**config.mk**
```make
export PLATFORM = asap7
export DESIGN_NAME = lift_lcd_status_flat
export DESIGN_NICKNAME = d
export VERILOG_FILES = /design/src/rtl/lift_lcd_status_if.sv /design/src/rtl/lift_lcd_status.sv /design/src/flat_wrapper.sv
export SDC_FILE = /design/constraint.sdc
export NUM_CORES = 1
export LEC_CHECK = 0
export BUFFER_PORTS_ARGS = -buffer_cell BUFx2_ASAP7_75t_R
export CAP_MARGIN = 5
export CORE_MARGIN = 1
export CORE_UTILIZATION = 60
export CORNER = BC
export CTS_CLUSTER_DIAMETER = 20
export DETAILED_ROUTE_END_ITERATION = 12
export HOLD_SLACK_MARGIN = 6.0
export PLACE_DENSITY = 0.85
export SLEW_MARGIN = 40
export SYNTH_ARGS = -nofsm -noshare
export SYNTH_HDL_FRONTEND = slang
export SYNTH_SLANG_ARGS = --single-unit
```
**constraint.sdc**
```tcl
# times in ps, capacitances in fF
create_clock -name iCLK -period 370 [get_ports iCLK]
set_input_delay 111 -clock iCLK [delete_from_list [all_inputs] [get_ports iCLK]]
set_output_delay 111 -clock iCLK [all_outputs]
set_load 1 [all_outputs]
```
**src/rtl/lift_lcd_status_if.sv**
```systemverilog
// Signal bundle between the elevator controller and the LCD status stage.
// The controller side is the master; the display stage is the slave.
interface lift_lcd_status_if;
  logic [1:0] iSTATE;
  logic [3:0] iFLOOR;
  logic [3:0] iTARGET;
  logic       iUPDATE;
  logic [7:0] LCD_DATA;
  logic       LCD_RS;
  logic       LCD_RW;
  logic       LCD_EN;
  logic       oBUSY;

  modport master (
    output iSTATE, iFLOOR, iTARGET, iUPDATE,
    input  LCD_DATA, LCD_RS, LCD_RW, LCD_EN, oBUSY
  );

  modport slave (
    input  iSTATE, iFLOOR, iTARGET, iUPDATE,
    output LCD_DATA, LCD_RS, LCD_RW, LCD_EN, oBUSY
  );
endinterface

```
**src/rtl/lift_lcd_status.sv**
```systemverilog
// HD44780 16x2 status display for the elevator controller (8-bit, write-only).
// Optional feature: define LIFT_LCD_AUTOREFRESH_EN to refresh on any input change.
module lift_lcd_status #(
  parameter int PWRUP_WAIT = 750000,
  parameter int EN_CYCLES  = 16,
  parameter int CMD_WAIT   = 2000,
  parameter int CLR_WAIT   = 82000
) (
  input logic              iCLK,
  input logic              iRST,
  lift_lcd_status_if.slave bus
);
  localparam int MAX_A = (PWRUP_WAIT > CLR_WAIT) ? PWRUP_WAIT : CLR_WAIT;
  localparam int MAX_B = (CMD_WAIT > EN_CYCLES) ? CMD_WAIT : EN_CYCLES;
  localparam int CW    = $clog2(((MAX_A > MAX_B) ? MAX_A : MAX_B) + 1);

  typedef enum logic [2:0] {PWRUP, INIT, IDLE, ADDR1, LINE1, ADDR2, LINE2} top_t;
  typedef enum logic [1:0] {PH_SETUP, PH_EN, PH_WAIT} phase_t;

  top_t          top, nxt_top;
  phase_t        phase;
  logic [CW-1:0] cnt, wait_last;
  logic [3:0]    idx, nxt_idx;
  logic [1:0]    snap_state;
  logic [3:0]    snap_floor, snap_target;
  logic          pending;
  logic [7:0]    lcd_data;
  logic          lcd_rs, lcd_en, busy;
  logic          req, byte_done, seq_last, seq_end, start_refresh;
  logic [8:0]    nxt_byte;

  function automatic logic [7:0] digit(input logic [3:0] v);
    return (v > 4'd8) ? 8'h2D : 8'h30 + {4'h0, v};
  endfunction

  // Returns {rs, data} for byte position i of sequence state st.
  function automatic logic [8:0] byte_of(input top_t st, input logic [3:0] i,
                                         input logic [1:0] s, input logic [3:0] f,
                                         input logic [3:0] t);
    logic [127:0] txt;
    logic [8:0]   b;
    txt = '0;
    b   = '0;
    case (st)
      INIT: begin
        case (i)
          4'd0:    b = 9'h038;
          4'd1:    b = 9'h00C;
          4'd2:    b = 9'h001;
          default: b = 9'h006;
        endcase
      end
      ADDR1: b = 9'h080;
      ADDR2: b = 9'h0C0;
      LINE1: begin
        case (s)
          2'd0:    txt = {"PARADO",   {10{8'h20}}};
          2'd1:    txt = {"SUBINDO",  {9{8'h20}}};
          2'd2:    txt = {"DESCENDO", {8{8'h20}}};
          default: txt = {"INATIVO",  {9{8'h20}}};
        endcase
        b = {1'b1, txt[{4'd15 - i, 3'b000} +: 8]};
      end
      LINE2: begin
        txt = {"ANDAR ", digit(f), " ALVO ", digit(t), 16'h2020};
        b   = {1'b1, txt[{4'd15 - i, 3'b000} +: 8]};
      end
      default: b = '0;
    endcase
    return b;
  endfunction

  always_comb begin
    // NOTE: every output of this block gets a default first, so no latch is inferred.
    nxt_top  = top;
    nxt_idx  = idx + 4'd1;
    seq_last = 1'b0;
    case (top)
      INIT:  seq_last = (idx == 4'd3);
      ADDR1: begin nxt_top = LINE1; nxt_idx = '0; end
      LINE1: if (idx == 4'd15) begin nxt_top = ADDR2; nxt_idx = '0; end
      ADDR2: begin nxt_top = LINE2; nxt_idx = '0; end
      LINE2: seq_last = (idx == 4'd15);
      default: ;
    endcase
  end

`ifdef LIFT_LCD_AUTOREFRESH_EN
  assign req = bus.iUPDATE ||
               ({bus.iSTATE, bus.iFLOOR, bus.iTARGET} != {snap_state, snap_floor, snap_target});
`else
  assign req = bus.iUPDATE;
`endif

  // The clear command needs the long settle time; everything else uses the short one.
  assign wait_last = (top == INIT && idx == 4'd2) ? CW'(CLR_WAIT - 1) : CW'(CMD_WAIT - 1);
  assign byte_done = (top inside {INIT, ADDR1, LINE1, ADDR2, LINE2}) &&
                     phase == PH_WAIT && cnt == wait_last;
  assign seq_end   = byte_done && seq_last;
  assign start_refresh = (top == IDLE && req) ||
                         (seq_end && (top == INIT || pending || req));
  assign nxt_byte  = byte_of(nxt_top, nxt_idx, snap_state, snap_floor, snap_target);

  // NOTE: sequential state uses <= only, so every register sees pre-edge values.
  always_ff @(posedge iCLK) begin
    if (iRST) begin
      top         <= PWRUP;
      phase       <= PH_SETUP;
      cnt         <= '0;
      idx         <= '0;
      snap_state  <= '0;
      snap_floor  <= '0;
      snap_target <= '0;
      pending     <= 1'b0;
      lcd_data    <= 8'h00;
      lcd_rs      <= 1'b0;
      lcd_en      <= 1'b0;
      busy        <= 1'b1;
    end else if (start_refresh) begin
      top         <= ADDR1;
      idx         <= '0;
      phase       <= PH_SETUP;
      cnt         <= '0;
      snap_state  <= bus.iSTATE;
      snap_floor  <= bus.iFLOOR;
      snap_target <= bus.iTARGET;
      pending     <= 1'b0;
      lcd_data    <= 8'h80;
      lcd_rs      <= 1'b0;
      lcd_en      <= 1'b0;
      busy        <= 1'b1;
    end else begin
      if (req && top != IDLE && top != PWRUP) pending <= 1'b1;
      case (top)
        PWRUP: begin
          if (cnt == CW'(PWRUP_WAIT - 1)) begin
            top      <= INIT;
            idx      <= '0;
            phase    <= PH_SETUP;
            cnt      <= '0;
            lcd_data <= 8'h38;
            lcd_rs   <= 1'b0;
          end else begin
            cnt <= cnt + 1'b1;
          end
        end
        IDLE: ;
        default: begin
          case (phase)
            PH_SETUP: begin
              phase  <= PH_EN;
              lcd_en <= 1'b1;
              cnt    <= '0;
            end
            PH_EN: begin
              if (cnt == CW'(EN_CYCLES - 1)) begin
                phase  <= PH_WAIT;
                lcd_en <= 1'b0;
                cnt    <= '0;
              end else begin
                cnt <= cnt + 1'b1;
              end
            end
            default: begin
              if (seq_end) begin
                top  <= IDLE;
                busy <= 1'b0;
                cnt  <= '0;
              end else if (byte_done) begin
                top                <= nxt_top;
                idx                <= nxt_idx;
                phase              <= PH_SETUP;
                cnt                <= '0;
                {lcd_rs, lcd_data} <= nxt_byte;
              end else begin
                cnt <= cnt + 1'b1;
              end
            end
          endcase
        end
      endcase
    end
  end

  assign bus.LCD_DATA = lcd_data;
  assign bus.LCD_RS   = lcd_rs;
  assign bus.LCD_RW   = 1'b0;
  assign bus.LCD_EN   = lcd_en;
  assign bus.oBUSY    = busy;
endmodule

```
**src/flat_wrapper.sv**
```systemverilog
// flat-port wrapper written by rule: the top's interface ports become plain ports
module lift_lcd_status_flat 
#(
  parameter int PWRUP_WAIT = 750000,
  parameter int EN_CYCLES  = 16,
  parameter int CMD_WAIT   = 2000,
  parameter int CLR_WAIT   = 82000
)
  (iCLK, iRST, bus_iSTATE, bus_iFLOOR, bus_iTARGET, bus_iUPDATE, bus_LCD_DATA, bus_LCD_RS, bus_LCD_RW, bus_LCD_EN, bus_oBUSY);
  lift_lcd_status_if bus_i ();
  input logic iCLK;
  input logic iRST;
  input wire logic [$bits(bus_i.iSTATE)-1:0] bus_iSTATE;
  input wire logic [$bits(bus_i.iFLOOR)-1:0] bus_iFLOOR;
  input wire logic [$bits(bus_i.iTARGET)-1:0] bus_iTARGET;
  input wire logic [$bits(bus_i.iUPDATE)-1:0] bus_iUPDATE;
  output wire logic [$bits(bus_i.LCD_DATA)-1:0] bus_LCD_DATA;
  output wire logic [$bits(bus_i.LCD_RS)-1:0] bus_LCD_RS;
  output wire logic [$bits(bus_i.LCD_RW)-1:0] bus_LCD_RW;
  output wire logic [$bits(bus_i.LCD_EN)-1:0] bus_LCD_EN;
  output wire logic [$bits(bus_i.oBUSY)-1:0] bus_oBUSY;
  assign bus_i.iSTATE = bus_iSTATE;
  assign bus_i.iFLOOR = bus_iFLOOR;
  assign bus_i.iTARGET = bus_iTARGET;
  assign bus_i.iUPDATE = bus_iUPDATE;
  assign bus_LCD_DATA = bus_i.LCD_DATA;
  assign bus_LCD_RS = bus_i.LCD_RS;
  assign bus_LCD_RW = bus_i.LCD_RW;
  assign bus_LCD_EN = bus_i.LCD_EN;
  assign bus_oBUSY = bus_i.oBUSY;
  lift_lcd_status #(.PWRUP_WAIT(PWRUP_WAIT), .EN_CYCLES(EN_CYCLES), .CMD_WAIT(CMD_WAIT), .CLR_WAIT(CLR_WAIT)) u_core (.iCLK(iCLK), .iRST(iRST), .bus(bus_i));
endmodule
```
==> results of run 1 <==
==> registers in the layout, indices dropped and copies added (netlist names) <==
signal               cells
u_core.bus.LCD_DATA      8
u_core.bus.LCD_EN        1
u_core.bus.LCD_RS        1
u_core.bus.oBUSY         1
u_core.cnt              20
u_core.idx               4
u_core.pending           1
u_core.phase             2
u_core.snap_floor        4
u_core.snap_state        2
u_core.snap_target       4
u_core.top               3
==> metal layers <==
| layer | track usage, % | part of all wire (%) | routed length (µm) |
|---|---|---|---|
| M4 | 2.12 | 14 | 128 |
| M7 | 0 | 0 | 0 |
| M6 | 0 | 0 | 0 |
| M5 | 1.63 | 1.7 | 15 |
| M3 | 16.7 | 45 | 403 |
| M2 | 22.9 | 39 | 348 |
==> logic make-up (layout without fill, tap and decap cells) <==
logic type	after synthesis	in the layout	share of synthesized area (%)
and+or+nand+nor	196	196	35.5
AOI/OAI and AO/OA	104	104	23.7
buffers and inverters	66	72	8.14
DFF	51	51	28.5
xor gates and xnor gates	13	13	4.00
other	1	1	0.0839
==> cell usage after synthesis, types with 4 or more instances <==
master	number
INVx1	31
DFFHQNx1	51
NOR2x1	17
OA21x2	19
AND2x2	20
OR2x2	14
OR5x1	5
AO21x1	14
AO221x1	7
AND2x4	8
XOR2x2	7
NAND2x1	48
BUFx2	26
XNOR2x2	6
OA211x2	27
AND4x1	13
AND3x2	13
AND3x1	22
OR3x1	25
BUFx6f	4
AOI21x1	7
OR4x1	6
OAI21x1	14
==> worst paths after layout <==
kind,to
setup / recovery,u_core.cnt[4]
hold / removal,u_core.bus.oBUSY
setup reg to reg,u_core.cnt[4]
hold reg to reg,u_core.bus.oBUSY
==> metrics by stage <==
| step | setup WS, ps | util [%] | power [µW] | cells | hold slack [ps] |
|---|---|---|---|---|---|
| 5_1_grt | 55.2 | 63.8 | 426 | 505 | 49.5 |
| 4_1_cts | 62.0 | 63.8 | 416 | 505 | 47.2 |
| 6_report | 59.9 | 63.8 | 415 | 505 | 47.2 |
| 2_1_floorplan | 77.0 | - | 311 | 431 | 44.7 |
| 3_3_place_gp | 67.8 | 63.0 | 323 | 497 | 45.3 |
| 3_5_place_dp | 61.4 | 63.0 | 323 | 497 | 45.2 |
==> layout make-up <==
type,instances,area (µm²),area share (%)
tie,1,0.0437,0.0804
timing repair buffer,31,2.38,4.37
sequential,51,14.9,27.3
tap,68,1.98,3.65
inverter,33,1.50,2.76
clock buffer,7,0.554,1.02
clock inverter,1,0.102,0.188
multi-input combinational,313,33.0,60.6
==> power breakdown <==
part | internal (µW) | leakage, µW | switching [µW]
Clock | 31.0 | 0.000429 | 68.4
Combinational | 39.9 | 0.0286 | 44.4
Sequential | 223 | 0.00836 | 7.40
Total | 294 | 0.0374 | 120
==> worst min-delay path, delay by kind of cell (launching register included) <==
family        cells  cell delay (ps)
simple gates      2               15
buf+inv           1                8
flops             1               39
==> run_results.csv, run 1 <==
group,metric,value,unit
setup_path,cp_slowest_cell,"DFFHQNx1",
setup_path,cp-end-kind,"flop",
floorplan,initial_core_util,61.1,%
clock_network,clockBufferDepth,2,
final_layout,fin_area,54.4,µm²
flow_run,drv_cap,0,
clock_network,cts_hold_buffers,0,
sta,setup_viol,0,
synthesis,ys.flop_type,"DFFHQNx1",
synthesis,yosysWarnings,1,
sta,tns,0,ps
synthesis,synthesis.nets,444,
setup_path,startpoint,"u_core.idx[3]",
final_layout,n_fill_cell,493,
final_layout,num_antenna_cells,0,
sta,period_share,83.8,%
final_layout,final_common_cell,"DFFHQNx1",
setup_path,rr_startpoint,"u_core.idx[3]",
synthesis,synth.avg_cell_area,0.121,µm²
global_routing,grt_use_total,8.88,%
clock_network,clkLatencyLatePin,44,ps
pwr,p_leak,0.0374,µW
sta,drv_slew,0,
final_layout,drive_gt1_share,37.1,%
clock_network,postCtsSetupBuffers,0,
setup_path,cpPeakStageDelay,65,ps
route,wl,895,µm
sta,clock.fmax,3220,MHz
setup_path,path_common_cell,"OR5x1",
floorplan,core-area,85.3,µm²
sta,rsz0062_at_grt,"false",
placed_design,place_area,53.7,µm²
sta,skew,5.61,ps
setup_path,crit_buf_inv,1,
setup_path,cp-start-kind,"flop",
floorplan,die_y,11.3,µm
sta,min_period,310,ps
outcome,status,"complete, no violations",
clock_network,clockRootBuffer,"BUFx2",
setup_path,crit_path_cell_trace,"INVx3, OR5x1, OR5x1, AO21x2, OA33x2, OA211x2, AND2x4",
clock_network,clock_sinks,51,
pwr,p_per_area,7620,nW/µm²
final_layout,syn2layout_area_growth,4.36,%
clock_network,cts_made_buffers,5,
setup_path,cp.depth,7,
floorplan,io_pins,25,
setup_path,path_class,"reg2reg",
route,routedWlPerCell,1.77,µm
route,remaining_drc_errors,0,
synthesis,yosysUniqueCellTypes,40,
setup_path,required,414,ps
setup_path,critical_path.top_delay_family,"simple AND/OR/NAND/NOR gates",
floorplan,design.die.area,128,µm²
worst_hold_path,whs_path_depth,3,
route,drtAntennaViolNets,0,
synthesis,synth_top_area_share,28.5,%
route,num_vias,3774,
route,first_pass_iters,4,
setup_path,reg2reg_depth,7,
synthesis,synthesis.area,52.1,µm²
floorplan,rows,34,
clock_network,cts_tree,"done",
setup_path,cp_max_fo,20,
synthesis,async_flop_share,0,%
worst_hold_path,min_path_type,"reg2reg",
pwr,peakVddDrop,2670,µV
global_routing,grt.overflow.total,0,
clock_network,h-tree-depth,2,
clock_network,path_clk_slew,36,ps
global_routing,grt_pass1_wl,1510,µm
placed_design,gp_congestion,0.584,
sta,worstMarginPinSlew,87.3,ps
final_layout,layout_common_cells,"51 x DFFHQNx1, 48 x NAND2x1, 31 x INVx1",
worst_hold_path,min-delay-start,"u_core.bus.oBUSY",
global_routing,grt_max_degree,26,
sta,max_slew_margin,72.7,%
final_layout,nNetsFinal,449,
setup_path,arrival,354,ps
synthesis,ys_ff_latch,51,
placed_design,io_buffers,23,
synthesis,postSynthCellCount,431,
synthesis,synth_top_cell_by_area,"DFFHQNx1",
floorplan,die_x,11.3,µm
setup_path,regToRegSetupSlack,60,ps
route,via_per_inst,7.47,
clock_network,ctsResizeCount,0,
placed_design,hpwl,686,µm
global_routing,grt_pass1_vias,3372,
synthesis,synth_area_leaders,"DFFHQNx1 29%, NAND2x1 8.1%, OA211x2 6.0%",
sta,finalHoldViolCount,0,
synthesis,seq_area_frac_synth,28.5,%
route,first_iter_violations,153,
No activity file was read; power rests on OpenSTA's default activity.
==> run 2, diff against run 1 <==
==> constraint.sdc (replaced) <==
# times in ps, capacitances in fF
create_clock -name iCLK -period 313 [get_ports iCLK]
set_input_delay 93.9 -clock iCLK [delete_from_list [all_inputs] [get_ports iCLK]]
set_output_delay 93.9 -clock iCLK [all_outputs]
set_load 1 [all_outputs]
==> run 2 against run 1 <==
Effect of this change:
- critical endpoint is now u_core.snap_state[1]
- die area unchanged
- final area rose by 2.3%
- non-clock buffer count up 7
- sequential cell count is the same
- maximum frequency rose by 3.3%
- final cell count is 1.6% higher
- worst setup slack got worse by 47 ps
- utilization grew 1.5 points
- largest cell class unchanged
==> run_results.csv, run 2 (synthesis gave the netlist of run 1 again) <==
group,metric,value,unit
outcome,status,"complete, no violations",
clock_network,clkLatencyLatePin,45,ps
sta,drv_slew,0,
sta,tns,0,ps
final_layout,drive_gt1_share,38.2,%
placed_design,gp_congestion,0.582,
sta,worstMarginPinSlew,86.3,ps
sta,finalHoldViolCount,0,
setup_path,cp_slowest_cell,"DFFHQNx1",
pwr,power_frac_seq,51.0,%
pwr,internal_power,383,µW
final_layout,nNetsFinal,457,
sta,skew,5.54,ps
final_layout,layout_common_cells,"51 x DFFHQNx1, 48 x NAND2x1, 31 x INVx1",
pwr,p_per_area,9610,nW/µm²
final_layout,largest_reg_flops,20,
setup_path,cp-start-kind,"flop",
final_layout,final_common_cell,"DFFHQNx1",
sta,min_period,300,ps
clock_network,clockBufferDepth,2,
pwr,sw_frac_of_total,28.3,%
setup_path,cp.depth,8,
pwr,p_clk_share,29.8,%
route,route.m3.wl,446,µm
setup_path,critical_path.top_delay_family,"simple AND/OR/NAND/NOR gates",
pwr,switching_power,151,µW
pwr,combPwrFrac,19.2,%
floorplan,die_y,11.3,µm
placed_design,place_area,54.3,µm²
global_routing,grt_use_total,9.23,%
final_layout,fin_util,65.3,%
worst_hold_path,min_path_type,"reg2reg",
floorplan,io_pins,25,
route,wl_m2,376,µm
route,routedWlPerCell,1.87,µm
clock_network,clock_sinks,51,
sta,rsz0062_at_grt,"false",
setup_path,reg2reg_depth,8,
clock_network,clockRootBuffer,"BUFx2",
global_routing,grt_pass1_wl,1540,µm
global_routing,grt_pass1_vias,3358,
clock_network,cts_hold_buffers,0,
route,remaining_drc_errors,0,
setup_path,cp-end-kind,"flop",
flow_run,drv_cap,0,
setup_path,arrival,336,ps
setup_path,crit_path_cell_trace,"OR4x1, OR4x1, OR3x1, AO21x2, OA33x2, BUFx3, NAND2x1, OA211x2",
setup_path,cp_max_fo,17,
final_layout,top_register,"u_core.cnt",
final_layout,num_antenna_cells,0,
pwr,peakVddDrop,3950,µV
route,m4_length,119,µm
route,first_iter_violations,104,
setup_path,path_class,"reg2reg",
pwr,p_leak,0.0387,µW
floorplan,die_x,11.3,µm
global_routing,grt.overflow.total,0,
route,num_vias,3868,
clock_network,h-tree-depth,2,
route,first_pass_iters,4,
sta,clock.fmax,3330,MHz
placed_design,io_buffers,23,
final_layout,fin_area,55.7,µm²
setup_path,crit_buf_inv,1,
setup_path,path_common_cell,"OR4x1",
setup_path,regToRegSetupSlack,13,ps
sta,period_share,95.9,%
final_layout,syn2layout_area_growth,6.80,%
worst_hold_path,whs_path_depth,3,
sta,setup_viol,0,
global_routing,grt_max_degree,21,
floorplan,initial_core_util,61.1,%
floorplan,rows,34,
floorplan,design.die.area,128,µm²
placed_design,hpwl,699,µm
setup_path,cpPeakStageDelay,52,ps
route,wl,961,µm
sta,max_slew_margin,73.0,%
clock_network,cts_made_buffers,5,
clock_network,cts_tree,"done",
clock_network,path_clk_slew,37,ps
route,drtAntennaViolNets,0,
route,via_per_inst,7.54,
floorplan,core-area,85.3,µm²
setup_path,required,349,ps
## run 2: cell types whose count changed in the layout (fill, tap and decap cells not counted)
| cell | delta |
|---|---|
| CKINVDCx5p33 | +1 |
| INVx5 | -1 |
| BUFx3 | +7 |
| BUFx24 | +1 |
| BUFx2 | -1 |
| INVx3 | +1 |
| BUFx4f | -1 |
| OA211x2 | +1 |
## run 2: timing repair
action,4_1_cts,5_1_grt
resized for setup,0,0
setup buffers,0,0
endpoints found under the setup margin,0,11
## run 2: through the flow
stage / hold slack (ps) / setup slack, ps / std cells / power, µW
after floorplan: 44.7 / 20.0 / 431 / 367
after global placement: 45.3 / 10.9 / 504 / 383
after detailed placement: 45.3 / 5.74 / 504 / 383
after CTS: 47.5 / 6.95 / 512 / 535
after global routing: 48.6 / 4.40 / 513 / 547
final: 47.4 / 12.9 / 513 / 535
## run 2: worst paths after layout
path / from / endpoint
worst min register to register: u_core.bus.oBUSY / u_core.bus.oBUSY
worst max-delay path: u_core.cnt[0] / u_core.snap_state[1]
worst max register to register: u_core.cnt[0] / u_core.snap_state[1]
worst min-delay path: u_core.bus.oBUSY / u_core.bus.oBUSY
## run 2: per-layer routing
metal,GRT usage [%],part of all wire (%),vias up
M5,2.13,1.9,0
M1,-,-,1543
M6,0,0,0
M3,17.2,46,270
M2,23.1,39,2035
M7,0,0,-
M4,2.63,12,20
## run 2: cell type report
type,instances,area [µm²]
timing repair buffer,38,2.99
tap,68,1.98
tie,1,0.0437
clock inverter,2,0.394
clock buffer,6,0.802
multi-input combinational,314,33.1
inverter,33,1.50
fill,456,29.6
sequential,51,14.9
## run 2: tightest hold or removal path, cell delays in order, from the launching register on
cell and delay [ps]:
DFFHQNx1 39, INVx1 8, NAND2x1 9, NAND2x1 6
## run 2: power by group through the flow
| stage | combinational, µW | clock (µW) | sequential, µW |
|---|---|---|---|
| 2_1_floorplan | 85.1 | 0 | 282 |
| 3_3_place_gp | 101 | 0 | 282 |
| 3_5_place_dp | 101 | 0 | 282 |
| 4_1_cts | 102 | 160 | 273 |
| 5_1_grt | 108 | 165 | 274 |
| 6_report | 103 | 159 | 273 |
==> run 3, diff against run 2 <==
--- a/config.mk
+++ b/config.mk
@@ -8,12 +8,13 @@
 export BUFFER_PORTS_ARGS = -buffer_cell BUFx2_ASAP7_75t_R
 export CAP_MARGIN = 5
 export CORE_MARGIN = 1
-export CORE_UTILIZATION = 60
+export CORE_UTILIZATION = 36
 export CORNER = BC
 export CTS_CLUSTER_DIAMETER = 20
 export DETAILED_ROUTE_END_ITERATION = 12
 export HOLD_SLACK_MARGIN = 6.0
-export PLACE_DENSITY = 0.85
+export PLACE_DENSITY = 0.58
+export SKIP_CTS_REPAIR_TIMING = 1
 export SLEW_MARGIN = 40
 export SYNTH_ARGS = -nofsm -noshare
 export SYNTH_HDL_FRONTEND = slang
==> constraint.sdc (replaced) <==
# times in ps, capacitances in fF
create_clock -name iCLK -period 313 [get_ports iCLK]
set_input_delay 46.95 -clock iCLK [delete_from_list [all_inputs] [get_ports iCLK]]
set_output_delay 46.95 -clock iCLK [all_outputs]
set_load 1 [all_outputs]
==> run 3 against run 2 <==
Effect of this change:
- global-route usage decreased by 2.6 points
- routed wire length increased by 9.7%
- final cell count increased by 3.5%
- register-to-register slack improved by 7 ps
- sequential cell count unchanged
- final area increased by 0.92%
- count of clock-buffer cells in the layout unchanged
- maximum frequency increased by 2.4%
- total power increased by 2.7%
- largest power group unchanged
- largest cell class unchanged
==> run_results.csv, run 3 (synthesis gave the netlist of run 1 again) <==
group,metric,value,unit
outcome,status,"complete, no violations",
sta,rsz0062_at_grt,"false",
final_layout,num_antenna_cells,0,
floorplan,die_y,14.0,µm
sta,timing.hold.ws,17.6,ps
final_layout,layout_common_cells,"51 x DFFHQNx1, 48 x NAND2x1, 31 x INVx1",
pwr,combPwrFrac,18.3,%
global_routing,gr-usage-m2,17.0,%
final_layout,register_area,14.9,µm²
sta,period_share,93.7,%
sta,finalHoldViolCount,0,
route,first_pass_iters,4,
sta,max_slew_margin,72.7,%
placed_design,hpwl,780,µm
clock_network,cts_tree,"done",
pwr,internal_power,397,µW
setup_path,required,359,ps
sta,setup_viol,0,
clock_network,clockBufferDepth,2,
final_layout,drive_gt1_share,37.9,%
final_layout,nNetsFinal,455,
pwr,p_leak,0.0386,µW
setup_path,cp_slowest_cell,"OA211x2",
global_routing,top_usage_layer,"M2",
floorplan,initial_core_util,36.6,%
clock_network,cts_made_buffers,5,
setup_path,cpPeakStageDelay,51,ps
setup_path,cp-start-kind,"flop",
final_layout,largest_reg_flops,20,
route,first_iter_violations,98,
pwr,switching_power,152,µW
sta,min_period,293,ps
setup_path,crit_path_cell_trace,"INVx3, OR5x1, OR5x1, AO21x2, OA33x2, OA211x2, AND2x4",
setup_path,crit_buf_inv,1,
route,routedWlPerCell,1.98,µm
floorplan,io_pins,25,
placed_design,io_buffers,23,
clock_network,clkLatencyLatePin,47,ps
floorplan,design.die.area,197,µm²
final_layout,fin_area,56.2,µm²
global_routing,grt.overflow.total,0,
setup_path,path_common_cell,"OR5x1",
setup_path,critical_path.top_delay_family,"simple AND/OR/NAND/NOR gates",
global_routing,grt_pass1_wl,1700,µm
flow_run,drv_cap,0,
floorplan,die_x,14.0,µm
placed_design,placed_cells,522,
pwr,p_per_area,9780,nW/µm²
sta,worstMarginPinSlew,87.5,ps
final_layout,top_register,"u_core.cnt",
worst_hold_path,min_path_type,"in2reg",
floorplan,core-area,142,µm²
clock_network,clock_sinks,51,
final_layout,instances_no_fill,531,
final_layout,syn2layout_area_growth,7.78,%
sta,drv_slew,0,
clock_network,clockRootBuffer,"BUFx4",
route,remaining_drc_errors,0,
pwr,p_clk_share,32.1,%
final_layout,multi_input_area,33.0,µm²
pwr,power.total,549,µW
clock_network,path_clk_slew,24,ps
sta,skew,3.23,ps
route,wl,1050,µm
global_routing,grt_use_total,6.67,%
placed_design,gp_congestion,0.594,
final_layout,final_common_cell,"DFFHQNx1",
global_routing,grt_max_degree,26,
clock_network,h-tree-depth,2,
global_routing,m4_usage,2.09,%
setup_path,cp-end-kind,"flop",
route,num_vias,3828,
sta,clock.fmax,3410,MHz
setup_path,cp_max_fo,20,
pwr,power_frac_seq,49.6,%
floorplan,rows,44,
global_routing,use_m3,11.9,%
setup_path,path_class,"reg2reg",
pwr,sw_frac_of_total,27.8,%
sta,tns,0,ps
placed_design,place_area,54.7,µm²
global_routing,grt_pass1_vias,3443,
route,via_per_inst,7.21,
pwr,peakVddDrop,2880,µV
final_layout,n_fill_cell,765,
route,drtAntennaViolNets,0,
setup_path,arrival,339,ps
==> run 3: area by class of cell <==
| class | count | area share (%) |
|---|---|---|
| clock inverter | 2 | 0.701 |
| clock buffer | 6 | 1.69 |
| tie | 1 | 0.0779 |
| sequential | 51 | 26.5 |
| tap | 88 | 4.57 |
| multi-input combinational | 313 | 58.7 |
| timing repair buffer | 37 | 5.14 |
| inverter | 33 | 2.67 |
==> run 3: tightest hold or removal path: cells and delay by family <==
family	cells	cell delay, ps
buf+inv	2	24
compound gates	1	6
==> run 3: stage by stage <==
step	setup slack [ps]	util (%)
5_1_grt	12.3	39.4
2_1_floorplan	20.0	-
6_report	19.8	39.4
3_5_place_dp	23.6	38.4
3_3_place_gp	27.6	38.4
4_1_cts	24.6	39.4
==> run 3: power groups by stage <==
stage,clock network [µW],registers (µW),logic [µW]
2_1_floorplan,0,282,85.1
5_1_grt,187,273,106
3_5_place_dp,0,283,101
4_1_cts,180,273,101
3_3_place_gp,0,283,100
6_report,176,273,101
==> run 3: layer usage <==
metal	routed length, µm	part of all wire [%]
M3	471	45
M7	0	0
M6	0	0
M5	17	1.6
M4	90	8.5
M2	474	45
==> run 3: path summary, 6_finish.rpt <==
path / startpoint / to / slack [ps] / cells after the start
setup / recovery: u_core.idx[3] / u_core.cnt[0] / 20 / 7
hold / removal: iRST / u_core.top[0] / 18 / 3
setup reg to reg: u_core.idx[3] / u_core.cnt[0] / 20 / 7
hold reg to reg: u_core.bus.oBUSY / u_core.bus.oBUSY / 46 / 3
